<file path="config.mk">
export PLATFORM = ihp-sg13g2
export DESIGN_NAME = config_chain_loader
export DESIGN_NICKNAME = d
export VERILOG_FILES = /design/src/rtl/config_chain_loader.sv
export SDC_FILE = /design/constraint.sdc
export NUM_CORES = 1
export LEC_CHECK = 0
export BUFFER_PORTS_ARGS = -buffer_cell sg13g2_buf_2
export CAP_MARGIN = 20
export CORE_MARGIN = 22
export CORE_UTILIZATION = 60
export DETAILED_ROUTE_END_ITERATION = 8
export HOLD_SLACK_MARGIN = 0.15
export PLACE_DENSITY = 0.82
export SYNTH_ARGS = -nofsm -noshare
export SYNTH_HDL_FRONTEND = slang
export SYNTH_SLANG_ARGS = --single-unit
</file>
<file path="constraint.sdc">
create_clock -name config_clk -period 3.2 [get_ports config_clk]
set_clock_uncertainty 0.15 [all_clocks]
set_input_delay 0.96 -clock config_clk [delete_from_list [all_inputs] [get_ports config_clk]]
set_output_delay 0.96 -clock config_clk [all_outputs]
set_load 0.05 [all_outputs]
</file>
<file path="src/rtl/config_chain_loader.sv">
// Bit-serial loader for a PE configuration chain.
// Optional readback verify recirculates the chain and compares the CRCs of the load and readback streams.
module config_chain_loader #(
   parameter int unsigned CHAIN_LEN = 64,
   parameter int unsigned WORD_W    = 32
) (
   input  logic              config_clk,
   input  logic              config_reset,
   input  logic              start,
   input  logic              verify_en,
   input  logic              wd_valid,
   output logic              wd_ready,
   input  logic [WORD_W-1:0] wd_data,
   input  logic              chain_tail,
   output logic              chain_out,
   output logic              chain_shift_en,
   output logic              busy,
   output logic              done,
   output logic              error
);

   localparam int unsigned BW       = $clog2(CHAIN_LEN + 1);
   localparam int unsigned CW       = $clog2(WORD_W + 1);
   localparam logic [15:0] CRC_INIT = 16'hFFFF;
   localparam logic [15:0] CRC_POLY = 16'h1021;

   typedef enum logic [1:0] {S_IDLE, S_LOAD, S_VERIFY, S_DONE} state_t;

   // CRC-16-CCITT, one bit per call
   function automatic logic [15:0] crc_step(input logic [15:0] crc, input logic b);
      crc_step = {crc[14:0], 1'b0} ^ ((crc[15] ^ b) ? CRC_POLY : 16'h0000);
   endfunction

   state_t            state;
   logic [WORD_W-1:0] word_reg;
   logic [CW-1:0]     bit_cnt;
   logic [BW-1:0]     bits_sent;
   logic              verify_q;
   logic [15:0]       crc_load;
   logic [15:0]       crc_ver;
   logic              out_q;

   logic [BW-1:0]     rem_c;
   logic [CW-1:0]     take_c;
   logic [WORD_W-1:0] word_shl_c;
   logic              last_bit_c;
   logic [15:0]       crc_load_nxt_c;
   logic [15:0]       crc_ver_nxt_c;

   assign rem_c          = BW'(CHAIN_LEN) - bits_sent;
   assign take_c         = (32'(rem_c) >= WORD_W) ? CW'(WORD_W) : CW'(rem_c);
   assign word_shl_c     = word_reg << 1;
   assign last_bit_c     = (bits_sent == BW'(CHAIN_LEN - 1));
   assign crc_load_nxt_c = crc_step(crc_load, word_reg[WORD_W-1]);
   assign crc_ver_nxt_c  = crc_step(crc_ver, chain_tail);

   // During verify the tail is fed straight back to the head so the pass is non-destructive
   assign chain_out = (state == S_VERIFY) ? chain_tail : out_q;

   always_ff @(posedge config_clk) begin
      if (!config_reset) begin
         state          <= S_IDLE;
         word_reg       <= '0;
         bit_cnt        <= '0;
         bits_sent      <= '0;
         verify_q       <= 1'b0;
         crc_load       <= CRC_INIT;
         crc_ver        <= CRC_INIT;
         out_q          <= 1'b0;
         wd_ready       <= 1'b0;
         chain_shift_en <= 1'b0;
         busy           <= 1'b0;
         done           <= 1'b0;
         error          <= 1'b0;
      end else begin
         done <= 1'b0;
         case (state)
            S_IDLE: begin
               if (start) begin
                  state          <= S_LOAD;
                  verify_q       <= verify_en;
                  error          <= 1'b0;
                  bits_sent      <= '0;
                  bit_cnt        <= '0;
                  word_reg       <= '0;
                  crc_load       <= CRC_INIT;
                  crc_ver        <= CRC_INIT;
                  out_q          <= 1'b0;
                  chain_shift_en <= 1'b0;
                  wd_ready       <= 1'b1;
                  busy           <= 1'b1;
               end
            end

            S_LOAD: begin
               if (bit_cnt == '0) begin
                  // bubble cycle: wait for the next word
                  if (wd_valid) begin
                     word_reg       <= wd_data;
                     bit_cnt        <= take_c;
                     wd_ready       <= 1'b0;
                     chain_shift_en <= 1'b1;
                     out_q          <= wd_data[WORD_W-1];
                  end
               end else begin
                  crc_load  <= crc_load_nxt_c;
                  word_reg  <= word_shl_c;
                  bit_cnt   <= bit_cnt - CW'(1);
                  bits_sent <= bits_sent + BW'(1);
                  if (last_bit_c) begin
                     bits_sent <= '0;
                     out_q     <= 1'b0;
                     if (verify_q) begin
                        state          <= S_VERIFY;
                        chain_shift_en <= 1'b1;
                     end else begin
                        state          <= S_DONE;
                        chain_shift_en <= 1'b0;
                        busy           <= 1'b0;
                        done           <= 1'b1;
                     end
                  end else if (bit_cnt == CW'(1)) begin
                     chain_shift_en <= 1'b0;
                     out_q          <= 1'b0;
                     wd_ready       <= 1'b1;
                  end else begin
                     out_q <= word_shl_c[WORD_W-1];
                  end
               end
            end

            S_VERIFY: begin
               crc_ver   <= crc_ver_nxt_c;
               bits_sent <= bits_sent + BW'(1);
               if (last_bit_c) begin
                  state          <= S_DONE;
                  chain_shift_en <= 1'b0;
                  busy           <= 1'b0;
                  done           <= 1'b1;
                  error          <= (crc_ver_nxt_c != crc_load);
               end
            end

            S_DONE: begin
               state <= S_IDLE;
            end

            default: begin
               state <= S_IDLE;
            end
         endcase
      end
   end

endmodule
</file>
<file path="ihp-sg13g2_excerpts/config.mk">
# Some lines of ihp-sg13g2/config.mk
# The design's config.mk overrides what is set with ?=.
export DONT_USE_CELLS += \
sg13g2_lgcp_1 \
sg13g2_sighold \
sg13g2_slgcp_1 \
sg13g2_dfrbp_2
export MIN_ROUTING_LAYER    ?= Metal2
export MAX_ROUTING_LAYER    ?= Metal5
</file>
<file path="ihp-sg13g2_excerpts/tech.lef">
# Some lines of ihp-sg13g2/lef/sg13g2_tech.lef
LAYER Metal1
  TYPE ROUTING ;
  DIRECTION HORIZONTAL ;
  PITCH 0.42 ;
  WIDTH 0.16 ;
END Metal1
LAYER Metal2
  TYPE ROUTING ;
  DIRECTION VERTICAL ;
  PITCH 0.48 ;
  WIDTH 0.20 ;
END Metal2
LAYER Metal3
  TYPE ROUTING ;
  DIRECTION HORIZONTAL ;
  PITCH 0.42 ;
  WIDTH 0.20 ;
END Metal3
LAYER Metal4
  TYPE ROUTING ;
  DIRECTION VERTICAL ;
  PITCH 0.48 ;
  WIDTH 0.20 ;
END Metal4
LAYER Metal5
  TYPE ROUTING ;
  DIRECTION HORIZONTAL ;
  PITCH 0.42 ;
  WIDTH 0.20 ;
END Metal5
# Some lines of ihp-sg13g2/lef/sg13g2_stdcell.lef
SITE CoreSite
  CLASS CORE ;
  SIZE 0.48 BY 3.78 ;
END CoreSite
</file>
<file path="ihp-sg13g2_excerpts/setRC.tcl">
# Some lines of ihp-sg13g2/setRC.tcl
# kohm/um and pF/um, for estimates until the routed wires are extracted.
set_layer_rc -layer Metal2 -resistance 2.53519E-03 -capacitance 1.69121E-04
set_layer_rc -layer Metal3 -resistance 1.54329E-03 -capacitance 1.82832E-04
set_layer_rc -layer Metal4 -resistance 6.31424E-04 -capacitance 1.66454E-04
set_layer_rc -layer Metal5 -resistance 6.84051E-04 -capacitance 8.57431E-05
set_wire_rc -signal -resistance 2.07259E-03 -capacitance 1.73072E-04
set_wire_rc -clock -resistance 2.48603E-03 -capacitance 1.44812E-04
</file>
<file path="ihp-sg13g2_excerpts/cells.lib">
/* An excerpt, not the whole library; the values are those that the flow read. It holds, for a
   selection of cell families, the type with the most instances after synthesis of the first run.
   Some cells of the worst setup path after synthesis of the first run are included. Delay tables
   are given for some arcs of that path. Everything else is left out. */
/* ihp-sg13g2/lib/sg13g2_stdcell_typ_1p20V_25C.lib */
library (sg13g2_stdcell_typ_1p20V_25C) {
  delay_model : table_lookup;
  capacitive_load_unit (1,pf);
  leakage_power_unit : "1pW";
  time_unit : "1ns";
  voltage_unit : "1V";
  nom_temperature : 25;
  nom_voltage : 1.2;
  operating_conditions (sg13g2_stdcell_typ_1p20V_25C) {
    process : 1;
    temperature : 25;
    voltage : 1.2;
  }
  lu_table_template (TIMING_DELAY_7x7ds1) {
    variable_1 : input_net_transition;
    variable_2 : total_output_net_capacitance;
  }
  cell (sg13g2_a21oi_1) {
    area : 9.072;
    cell_leakage_power : 114.477;
    pin (Y) {
      direction : "output";
      function : "!((A1*A2)+B1)";
    }
    pin (A1) {
      direction : "input";
      capacitance : 0.00301392;
      rise_capacitance : 0.00298592;
      fall_capacitance : 0.00304192;
    }
    pin (A2) {
      direction : "input";
      capacitance : 0.00304949;
      rise_capacitance : 0.00309582;
      fall_capacitance : 0.00300316;
    }
    pin (B1) {
      direction : "input";
      capacitance : 0.00287829;
      rise_capacitance : 0.0029488;
      fall_capacitance : 0.00280779;
    }
  }
  cell (sg13g2_dfrbpq_1) {
    area : 48.9888;
    cell_leakage_power : 510.516;
    pin (Q) {
      direction : "output";
      function : "IQ";
    }
    pin (CLK) {
      direction : "input";
      capacitance : 0.00276968;
      rise_capacitance : 0.00296935;
      fall_capacitance : 0.00253673;
    }
    pin (D) {
      direction : "input";
      capacitance : 0.00141962;
      rise_capacitance : 0.00140953;
      fall_capacitance : 0.00142972;
    }
    pin (RESET_B) {
      direction : "input";
      capacitance : 0.00508666;
      rise_capacitance : 0.00509659;
      fall_capacitance : 0.00507838;
    }
    ff (IQ,IQN) {
      clear : "RESET_B'";
      clocked_on : "CLK";
      next_state : "D";
    }
  }
  cell (sg13g2_mux2_1) {
    area : 18.144;
    pin (X) {
      direction : "output";
      function : "(!S*A0)+(S*A1)";
      timing () {
        related_pin : "A0";
        timing_sense : positive_unate;
        timing_type : combinational;
        cell_fall (TIMING_DELAY_7x7ds1) {
          index_1 ("0.0186, 0.0966, 0.174, 0.3294, 0.6408, 1.263, 2.5074");
          index_2 ("0.001, 0.0234, 0.039, 0.0648, 0.108, 0.18, 0.3");
          values ( \
            "0.0971854, 0.171616, 0.209093, 0.267538, 0.363944, 0.523848, 0.790087", \
            "0.128783, 0.204304, 0.241968, 0.300432, 0.396833, 0.557041, 0.823281", \
            "0.152721, 0.23051, 0.268471, 0.327405, 0.423886, 0.583899, 0.850116", \
            "0.188436, 0.271403, 0.310242, 0.369712, 0.466601, 0.626813, 0.893201", \
            "0.238917, 0.332161, 0.371955, 0.432103, 0.529344, 0.689808, 0.956511", \
            "0.307178, 0.415934, 0.45792, 0.520382, 0.617178, 0.778138, 1.04525", \
            "0.401057, 0.532151, 0.580746, 0.646987, 0.747363, 0.908586, 1.17439" \
          );
        }
      }
    }
    pin (A0) {
      direction : "input";
      capacitance : 0.00278055;
      rise_capacitance : 0.00282301;
      fall_capacitance : 0.00273808;
    }
    pin (A1) {
      direction : "input";
      capacitance : 0.00288461;
      rise_capacitance : 0.0029269;
      fall_capacitance : 0.00284232;
    }
    pin (S) {
      direction : "input";
      capacitance : 0.00505031;
      rise_capacitance : 0.00509659;
      fall_capacitance : 0.00500403;
    }
  }
  cell (sg13g2_nor2_1) {
    area : 7.2576;
    cell_leakage_power : 82.9235;
    pin (Y) {
      direction : "output";
      function : "!(A+B)";
    }
    pin (A) {
      direction : "input";
      capacitance : 0.00304068;
      rise_capacitance : 0.00301218;
      fall_capacitance : 0.00306918;
    }
    pin (B) {
      direction : "input";
      capacitance : 0.00291906;
      rise_capacitance : 0.00299277;
      fall_capacitance : 0.00284534;
    }
  }
  cell (sg13g2_o21ai_1) {
    area : 9.072;
    cell_leakage_power : 126.64;
    pin (Y) {
      direction : "output";
      function : "!((A1+A2)*B1)";
    }
    pin (A1) {
      direction : "input";
      capacitance : 0.00337155;
      rise_capacitance : 0.00346418;
      fall_capacitance : 0.00327892;
    }
    pin (A2) {
      direction : "input";
      capacitance : 0.0033406;
      rise_capacitance : 0.00352754;
      fall_capacitance : 0.00315366;
    }
    pin (B1) {
      direction : "input";
      capacitance : 0.00320963;
      rise_capacitance : 0.00329962;
      fall_capacitance : 0.00311964;
    }
  }
}
</file>
Word-level counts from Yosys, hierarchy flattened
Index checks and enable logic that the tools add are counted.

Output and inout bits: 6. Flip-flop bits (word level): 86. Input port bits: 38. Word-level logic and storage cells: 107.

Bitwise gates (word level): 4. Magnitude comparators: 1. Reductions and logical operators: 15. Eq/ne operators: 15. Add/subtract/negate cells: 3. Mux-type cells: 56.

Operators by type and width (number): $mux W32 (3); $pmux W16 S2 (2); $pmux W32 S2 (1); $mux W16 (2); $xor A16 B13 Y16 (2); $mux W1 (26); $mux W13 (2); $mux W6 (4); $mux W7 (3); $pmux W7 S3 (1); $ne A16 B16 Y1 (1); $pmux W6 S2 (1); $reduce_and A3 Y1 (4); $ne A2 B2 Y1 const B (5); $reduce_and A5 Y1 (2); $ne A3 B3 Y1 const B (3); $mux W2 (4); $pmux W1 S2 (4); $pmux W2 S4 (1); $add A7 B1 Y7 const B (1); $eq A7 B6 Y1 const B (1); $ge A7 B6 Y1 const B (1); $sub A7 B7 Y7 const A (1); $eq A6 B1 Y1 const B (1); 13 further kinds (18).

Logic depth before layout (Yosys ltp)
Gate-level depths: netlist of the first run.

Word-level depth: 6. Mapped depth: 10. Mapped depth without buffers: 5.

Least setup slack after synthesis of the first run
OpenSTA, ideal clock, no wires.

Kind: in2out. Start: input chain_tail. End: output chain_out. Data arrival time: 1186 ps. Stages on the path: 1. Buffers on the path: 0. Slack: 904 ps. Required time: 2090 ps. Path through: mux2_1.

Longest elaborated chain between the ends: 1.

RTL lines: start, declared (RTL line 14) `input logic chain_tail,`; $mux W1 (RTL line 58) `assign chain_out = (state == S_VERIFY) ? chain_tail : out_q;`; end, declared (RTL line 15) `output logic chain_out,`.

No other way between the ends.

Worst setup path after layout of the first run
Ends and elaborated chain as after synthesis.

Cells and area after synthesis of the first run, for the excerpt's cell types
Cells by type: dfrbpq_1 (number 86, total area 4213.0 µm²); o21ai_1 (number 72, total area 653.2 µm²); nor2_1 (number 64, total area 464.5 µm²); a21oi_1 (number 50, total area 453.6 µm²); mux2_1 (number 35, total area 635.0 µm²); types not in the excerpt (30) (number 247, total area 2675.5 µm²); total (number 554, total area 9094.9 µm²).

Worst setup path after synthesis of the first run, arc by arc
OpenSTA, ideal clock, no wires.

Kind: in2out. Input arrival: 0.9600 ns.

Arc by arc: mux2_1 (arc A0 -> X, edge in and out fall -> fall, input slew 0.0000 ns, output load 0.0500 pF, arc delay 0.2262 ns, arrival at the output 1.1862 ns).

Data arrival time: 1.1862 ns. Required time: 2.0900 ns. Slack: 0.9038 ns.

==> reports/qor.csv, run 1 <==
metric;value;unit
gr usage total;0.0781;
PortBufs;43;
first-pass GRT wire length;25.8;mm
status;finished with violations;
fmax;420;MHz
Pwr Density;243;mW/mm^2
clock buffer count from CTS;17;
CP Capture Type;output pin;
Synth Flop Type;dfrbpq_1;
worst min path class;flip-flop to flip-flop;
CTS HTree Levels;4;
syn avg cell area;16.4;sq um
Slew @ Worst Pin;0.341;ns
Tapcells;0;
critical path cell sequence;buf_2, mux2_1, buf_2;
setup TNS;0;ns
Synth warnings;1;
number of global-route vias before repair;4120;
ant diodes;0;
# resized after CTS;0;
max-fanout violation count;1;
Max clock buf depth;2;
Hold Buf Count CTS;0;
CP max stage delay;0.14;ns
xor/xnor share of the synthesized area;0.0431;
Total Power;2.49;mW
top cells by area, synth;dfrbpq_1 (46%), o21ai_1 (7.2%), mux2_1 (7.0%);
Final setup viols;0;
max reg flops;32;
Tcrit/Tclk final;0.744;
Max Cap Viol;0;
slowest CP cell;buf_2;
post-DR wirelength/cell;22.6;microns
Layout area overhead;12.7;%
CTS tree;done;
kind of critical path;input pin to output pin;
layout cell share with drive strength beyond 1;0.100;
DRC;0;
CP startpoint kind;input pin;
Critical Path AT;1.27;ns
peak supply drop;4020;uV
violated checks;max-fanout violations;
Vias;4177;
post-synth top area share;0.463;
Fillers;729;
Die Width;167;microns
multiplexer area fraction after synthesis;0.0698;
Clk Latency, worst-skew pair;0.33;ns
sequential share of the synthesized area;0.463;
crit-path most repeated cell;buf_2;
total gr overflow;0;
clock slew at reported path FFs;0.03;ns
Worst Path Buf+Inv;2;
drt pass-1 iters;4;
count leader, synth;dfrbpq_1;
Period minus WS final;2.38;ns
CP max FO;2;
Hold Fails Final Rpt;0;
flip-flop and latch count after synthesis;86;
Clock Tree Root;buf_4;
Post-Synthesis Cells;554;
antenna viol nets, final;0;
DR vias/cell;5.90;
initial cell density of the core;0.612;
Top Ports;44;
Post-CTS Setup Repair Bufs;0;
Top delay family on crit path;buffers and inverters;
DIE AREA;0.0279;sq mm
synth unique cells;35;
synthesized area;0.00910;sq mm
Slew HR;0.864;
core footprint;0.0149;sq mm
Static Leak;341;nW
Rows;32;
post-synthesis compound-gate area fraction;0.160;
simple-gate portion of the synthesized area;0.184;
RSZ-0062 raised after global routing;false;
leading area contributor after synthesis;dfrbpq_1;
final RePlAce weighted congestion;0.501;
Pins Over Slew Limit;0;
Commonest cells post-synth;dfrbpq_1 (86), o21ai_1 (72), nor2_1 (64);
largest family of logic cells by synthesized area;simple AND/OR/NAND/NOR gates;
First DRT Iteration DRCs;275;
HPWL after DPL;12.5;mm
net count reported at finish;738;
initial antenna violation count;0;
largest net degree at the start of global routing;17;
Req. time, crit path;2.09;ns
final WL;16.0;mm
height of the die;167;microns
CTS Sinks;86;
-- layout by cell type (no fill, tap or decap), drive strengths merged --
cell type	netlist	routed
nand2	31	31
or3	3	3
or4	1	1
dfrbpq	86	86
tiehi	1	86
nand4	6	6
buf	53	112
a21oi	52	52
xnor2	10	10
xor2	17	17
inv	8	18
a21o	4	4
nor2	65	65
and3	2	2
nand2b	34	34
nand3b	1	1
and4	2	2
nor2b	4	4
a221oi	4	4
or2	2	2
a22oi	19	19
o21ai	72	72
and2	5	5
nor4	5	5
nor3	26	26
nand3	6	6
mux2	35	35
-- tightest hold or removal path: stages, from the launching register on --
cell and delay [ns]:
dfrbpq_1 0.18, nand3_1 0.04, o21ai_1 0.05
-- layer usage --
layer / part of all wire / global-route usage / routed length [microns]
Metal2: 0.57 / 0.216 / 9150
Metal3: 0.39 / 0.108 / 6200
Metal5: 0.0014 / 0 / 23
Metal4: 0.041 / 0.00243 / 660
-- where the power goes --
| part | switching [mW] | internal [mW] | total (mW) |
|---|---|---|---|
| Sequential | 0.0284 | 1.48 | 1.51 |
| Combinational | 0.182 | 0.142 | 0.324 |
| Clock | 0.279 | 0.386 | 0.665 |
-- through the flow --
step / instance area, sq um / hold WS, ns / utilization / std cells / setup slack, ns
2_1_floorplan: 9710 / 0.123 / - / 639 / 0.904
3_3_place_gp: 9800 / 0.131 / 0.660 / 681 / 0.817
3_5_place_dp: 9800 / 0.144 / 0.660 / 681 / 0.818
4_1_cts: 10200 / 0.154 / 0.690 / 708 / 0.817
5_1_grt: 10200 / 0.186 / 0.690 / 708 / 0.809
6_report: 10200 / 0.152 / 0.690 / 708 / 0.821
-- final cells by class --
class,count,area [sq um],area share
flip-flops and latches,86,4210,0.411
multi-input cells,406,4150,0.405
repair buffers,95,769,0.0751
tie cells,86,624,0.0609
clock buffers,17,392,0.0382
clock inverters,10,54.4,0.00531
inverters,8,43.5,0.00425
-- logic make-up (layout without fill, tap and decap cells) --
family / Yosys count / count (layout)
and+or+nand+nor: 193 / 193
AOI/OAI and AO/OA: 151 / 151
buffers and inverters: 61 / 130
other: 1 / 86
DFF: 86 / 86
muxes: 35 / 35
xor gates and xnor gates: 27 / 27
-- path summary, 6_finish.rpt --
check                                             start                   endpoint  slack (ns)  depth (start not counted)
worst max register to register  bit_cnt[0]$_SDFFE_PN0P_  word_reg[24]$_SDFFE_PN0P_        1.18                          8
worst min-delay path                 error$_SDFFE_PN0P_         error$_SDFFE_PN0P_        0.15                          2
worst min register to register       error$_SDFFE_PN0P_         error$_SDFFE_PN0P_        0.15                          2
worst max-delay path                         chain_tail                  chain_out        0.82                          3
Power figures use the tool's default switching activity.
==> run 2, diff against run 1 <==
Settings changed: CORE_UTILIZATION 60 to 54, PLACE_DENSITY 0.82 to 0.78.
Clock period 3.2 ns to 2 ns, I/O delays scaled along.
==> reports/qor.csv, run 2 (same netlist as run 1, synthesis figures left out) <==
metric;value;unit;change
R2R Setup Slk;0.38;ns;-0.80 ns
Clk Latency, worst-skew pair;0.34;ns;about the same
Metal2 wire length;9.53;mm;+4.2%
post-DR wirelength/cell;23.0;microns;+1.4%
power share of the combinational group;0.133;;+0.003
Tapcells;0;;unchanged
Period minus WS final;1.85;ns;
worst flop-to-flop path startpoint;state[1]$_SDFFE_PN0P_;;
fmax;541;MHz;
fin cells;716;;+1.1%
Max Cap Viol;0;;unchanged
CP Capture Type;output pin;;
ant diodes;0;;unchanged
height of the die;174;microns;+4.0%
CP startpoint kind;flip-flop;;
CTS tree;done;;
Flop pwr share;0.601;;-0.003
peak supply drop;4800;uV;+20%
CP max FO;6;;+4
CTS HTree Levels;4;;unchanged
largest net degree at the start of global routing;17;;unchanged
worst min path class;flip-flop to flip-flop;;
Pins Over Slew Limit;0;;unchanged
Max clock buf depth;2;;unchanged
Static Leak;447;nW;+31%
max-fanout violation count;1;;unchanged
First DRT Iteration DRCs;215;;-22%
gr usage total;0.0747;;-0.00334
worst hold path depth;2;;unchanged
Min-Delay Endpoint;word_reg[0]$_SDFFE_PN0P_;;
drt pass-1 iters;4;;unchanged
Vias;4181;;+0.096%
antenna viol nets, final;0;;unchanged
RSZ-0062 raised after global routing;false;;
initial cell density of the core;0.546;;-0.0659
cell total after placement;688;;+1.0%
CTS Sinks;86;;unchanged
Clock Tree Root;buf_4;;
core footprint;0.0167;sq mm;+12%
setup TNS;0;ns;unchanged
max reg flops;32;;unchanged
Metal3 routed wirelength;6.23;mm;+0.39%
DRC;0;;unchanged
Die Width;174;microns;+4.0%
DIE AREA;0.0302;sq mm;+8.1%
net count reported at finish;746;;+1.1%
CP max stage delay;0.22;ns;+0.08 ns
Req. time, crit path;1.25;ns;-0.84 ns
Final Util;0.621;;-0.0689
hold_sp;word_reg[0]$_SDFFE_PN0P_;;
Pwr Density;388;mW/mm^2;+59%
Top Ports;44;;unchanged
status;finished with violations;;
worst reg2reg path endpoint;word_reg[17]$_SDFFE_PN0P_;;
layout cell share with drive strength beyond 1;0.105;;+0.00447
switch share;0.196;;about the same
Layout area overhead;13.7;%;
Fillers;875;;+20%
Int Power;3.22;mW;+61%
most frequent cells in the layout;dfrbpq_1 (86), tiehi (86), o21ai_1 (72);;
Critical Path AT;1.10;ns;-0.17 ns
Slew @ Worst Pin;0.323;ns;-0.0183 ns
clock buffer count from CTS;17;;unchanged
Top delay family on crit path;flip-flops;;
Tcrit/Tclk final;0.925;;
slowest CP cell;dfrbpq_1;;
Clock power frac;0.265;;-0.002
total gr overflow;0;;unchanged
critical path cell sequence;nand2b_1, mux2_1, buf_2;;
Worst Path Buf+Inv;1;;-1
initial antenna violation count;0;;unchanged
HPWL after DPL;12.8;mm;+2.7%
violated checks;max-fanout violations;;
kind of critical path;flip-flop to output pin;;
FF-to-FF path depth;8;;unchanged
Psw;0.785;mW;+61%
final WL;16.4;mm;+2.6%
Final setup viols;0;;unchanged
Metal4 WL;662;microns;+0.30%
final RePlAce weighted congestion;0.493;;-1.5%
clock slew at reported path FFs;0.03;ns;about the same
first-pass GRT wire length;26.5;mm;+2.9%
# resized after CTS;0;;unchanged
Rows;34;;+6.3%
Hold Fails Final Rpt;0;;unchanged
number of global-route vias before repair;4179;;+1.4%
Slew HR;0.871;;+0.00731
PortBufs;43;;unchanged
DR vias/cell;5.84;;-1.0%
==> run 2: how the worst max path moves through the flow <==
| stage | from | to | slack [ns] | cells past startpoint |
|---|---|---|---|---|
| 2_1_floorplan | state[0]$_SDFFE_PN0P_ | chain_out | 0.36 | 4 |
| 3_3_place_gp | start | word_reg[19]$_SDFFE_PN0P_ | 0.19 | 7 |
| 3_5_place_dp | start | word_reg[19]$_SDFFE_PN0P_ | 0.14 | 7 |
| 4_1_cts | state[0]$_SDFFE_PN0P_ | chain_out | 0.14 | 3 |
| 5_1_grt | state[0]$_SDFFE_PN0P_ | chain_out | 0.08 | 3 |
| 6_report | state[0]$_SDFFE_PN0P_ | chain_out | 0.15 | 3 |
==> run 2: final cells by class <==
type / count / area (sq um) / share of cell area
timing repair buffer: 103 / 858 / 0.0830
clock inverter: 10 / 54.4 / 0.00526
clock buffer: 17 / 392 / 0.0379
inverter: 8 / 43.5 / 0.00421
sequential: 86 / 4210 / 0.408
multi-input combinational: 406 / 4150 / 0.402
tie: 86 / 624 / 0.0604
==> run 2: worst reg2reg max path, stage by stage, from the launching register on <==
cell,delay [ns]
dfrbpq_1,0.18
buf_1,0.13
inv_1,0.15
o21ai_1,0.17
a21oi_1,0.13
buf_1,0.19
buf_1,0.23
o21ai_1,0.10
nor2_1,0.07
==> run 2: what timing repair did <==
| item | CTS | global route |
|---|---|---|
| setup buffers | 0 | 0 |
| endpoints found under the hold margin | 1 | 0 |
| hold buffers | 1 | 0 |
==> run 2: routing by layer <==
layer   GRT usage  up-vias  share of wire
Metal5          0        -         0.0013
Metal1          -     2213              -
Metal4   0.000748        2          0.040
Metal2      0.212     1851           0.58
Metal3      0.101      115           0.38
==> run 2: metrics by stage <==
stage                     hold slack, ns  area (sq um)  setup slack [ns]  total power [mW]
after floorplan                    0.123          9710             0.360              2.87
after global placement             0.131          9880             0.186              2.94
after detailed placement           0.137          9880             0.137              2.96
after CTS                          0.153         10300             0.144              4.03
after global routing               0.188         10300            0.0795              4.16
final                              0.151         10300             0.150              4.01
==> run 2: power by group through the flow <==
stage	Combinational (mW)	Sequential (mW)	Clock, mW
finish	0.534	2.41	1.06
global route	0.586	2.41	1.16
CTS	0.528	2.41	1.09
detailed placement	0.525	2.43	0
global placement	0.510	2.43	0
floorplan	0.453	2.42	0
==> run 3, diff against run 2 <==
Settings changed: CORE_ASPECT_RATIO from default to 2, CORE_MARGIN 22 to 20.
==> reports/qor.csv, run 3 (same netlist as run 1, synthesis figures left out) <==
metric;value;unit;change
Pins Over Slew Limit;0;;unchanged
Layout area overhead;17.8;%;
number of global-route vias before repair;4353;;+4.2%
Hold Buf Count CTS;0;;-1
crit path launch;state[0]$_SDFFE_PN0P_;;
Final setup viols;0;;unchanged
CTS Sinks;86;;unchanged
net count reported at finish;752;;+0.80%
Slew HR;0.847;;-0.0246
FF-to-FF path depth;7;;-1
largest net degree at the start of global routing;17;;unchanged
R2R Setup Slk;0.26;ns;-0.12 ns
initial antenna violation count;0;;unchanged
Clock Tree Root;buf_8;;
DRC;0;;unchanged
CP max FO;8;;+2
status;finished with violations;;
Tcrit/Tclk final;0.899;;-0.0254
violated checks;max-fanout violations;;
Req. time, crit path;1.25;ns;about the same
power share of the combinational group;0.113;;-0.020
CTS HTree Levels;4;;unchanged
Hold Fails Final Rpt;0;;unchanged
Clock power frac;0.373;;+0.108
Flop pwr share;0.513;;-0.088
pre-CTS setup slack;0.207;ns;+0.0699 ns
Rows;47;;+38%
clock slew at reported path FFs;0.03;ns;about the same
Slew @ Worst Pin;0.385;ns;+0.0616 ns
worst min path class;flip-flop to flip-flop;;
switch share;0.190;;-0.00549
peak supply drop;6180;uV;+29%
post-DR wirelength/cell;25.2;microns;+9.6%
Clk Latency, worst-skew pair;0.30;ns;-0.04 ns
Fillers;801;;-8.5%
Critical Path AT;1.05;ns;-0.05 ns
clock buffer count from CTS;17;;unchanged
critical path cell sequence;nand2b_1, mux2_1, buf_2;;
worst flop-to-flop path startpoint;bit_cnt[0]$_SDFFE_PN0P_;;
antenna viol nets, final;0;;unchanged
DR vias/cell;6.18;;+5.8%
Post-CTS Setup Repair Bufs;0;;unchanged
total gr overflow;0;;unchanged
layout cell share with drive strength beyond 1;0.101;;-0.00364
Static Leak;410;nW;-8.4%
most frequent cells in the layout;dfrbpq_1 (86), tiehi (86), o21ai_1 (72);;
max reg flops;32;;unchanged
crit path capture;chain_out;;
Pwr Density;440;mW/mm^2;+13%
final RePlAce weighted congestion;0.516;;+4.6%
First DRT Iteration DRCs;311;;+45%
Period minus WS final;1.80;ns;-0.0509 ns
gr usage total;0.0869;;+0.0121
# resized after CTS;0;;unchanged
RSZ-0062 raised after global routing;false;;
Max clock buf depth;2;;unchanged
initial cell density of the core;0.561;;+0.0153
core footprint;0.0162;sq mm;-2.7%
first-pass GRT wire length;28.8;mm;+8.6%
Psw;0.897;mW;+14%
fmax;556;MHz;+2.8%
PortBufs;43;;unchanged
Max Cap Viol;0;;unchanged
final WL;18.2;mm;+10%
kind of critical path;flip-flop to output pin;;
CP Capture Type;output pin;;
CTS tree;done;;
Die Width;132;microns;-24%
HPWL after DPL;14.5;mm;+13%
Vias;4461;;+6.7%
DIE AREA;0.0295;sq mm;-2.5%
height of the die;224;microns;+29%
Tapcells;0;;unchanged
max-fanout violation count;1;;unchanged
Top Ports;44;;unchanged
worst reg2reg path endpoint;word_reg[20]$_SDFFE_PN0P_;;
Int Power;3.81;mW;+18%
CP max stage delay;0.26;ns;+0.04 ns
setup TNS;0;ns;unchanged
drt pass-1 iters;4;;unchanged
slowest CP cell;dfrbpq_1;;
ant diodes;0;;unchanged
Setup WS post-layout;0.201;ns;+0.0509 ns
CP startpoint kind;flip-flop;;
## run 3: cell types whose count changed in the layout (fill, tap and decap cells not counted)
| cell | delta |
|---|---|
| buf_4 | -1 |
| buf_8 | -16 |
| dlygate4sd3_1 | -1 |
| buf_16 | +16 |
| buf_2 | -1 |
| buf_1 | +9 |
## run 3: worst min-delay path by stage
| stage | start | to | depth (start not counted) |
|---|---|---|---|
| 2_1_floorplan | word_reg[0]$_SDFFE_PN0P_ | word_reg[0]$_SDFFE_PN0P_ | 2 |
| 3_3_place_gp | word_reg[0]$_SDFFE_PN0P_ | word_reg[0]$_SDFFE_PN0P_ | 2 |
| 3_5_place_dp | wd_ready$_SDFFE_PN0P_ | wd_ready$_SDFFE_PN0P_ | 2 |
| 5_1_grt | wd_ready$_SDFFE_PN0P_ | wd_ready$_SDFFE_PN0P_ | 2 |
| 6_report | word_reg[31]$_SDFFE_PN0P_ | word_reg[31]$_SDFFE_PN0P_ | 2 |
| 4_1_cts | word_reg[31]$_SDFFE_PN0P_ | word_reg[31]$_SDFFE_PN0P_ | 2 |
## run 3: critical path: cells and delay by family (launching register included)
family | cells | cell delay (ns)
buf+inv | 1 | 0.14
flops | 1 | 0.26
simple gates | 1 | 0.16
mux | 1 | 0.19
## run 3: routing by layer
layer | global-route usage | wire length, microns | vias to the layer above
Metal1 | - | - | 2237
Metal2 | 0.252 | 10500 | 2049
Metal3 | 0.105 | 6350 | 173
Metal4 | 0.0105 | 1300 | 2
Metal5 | 0 | 18 | -
## run 3: layout make-up
cell class	count	area [sq um]	area share
repair buffers	109	875	0.0816
tie cells	86	624	0.0583
inverters	8	43.5	0.00407
clock inverters	10	54.4	0.00508
multi-input cells	406	4150	0.388
clock buffers	17	749	0.0700
flip-flops and latches	86	4210	0.393
## run 3: through the flow
step	hold slack, ns	utilization	total power, mW	instances	instance area (sq um)
after floorplan	0.123	-	2.87	639	9710
after global placement	0.139	0.612	2.94	695	9910
after detailed placement	0.166	0.612	2.96	695	9910
after CTS	0.176	0.661	4.72	722	10700
after global routing	0.189	0.661	4.86	722	10700
final	0.175	0.661	4.71	722	10700
## run 3: power groups by stage
stage / sequential, mW / combinational (mW) / clock, mW
finish: 2.42 / 0.534 / 1.76
global route: 2.42 / 0.587 / 1.85
CTS: 2.42 / 0.527 / 1.78
detailed placement: 2.43 / 0.522 / 0
global placement: 2.43 / 0.509 / 0
floorplan: 2.42 / 0.453 / 0
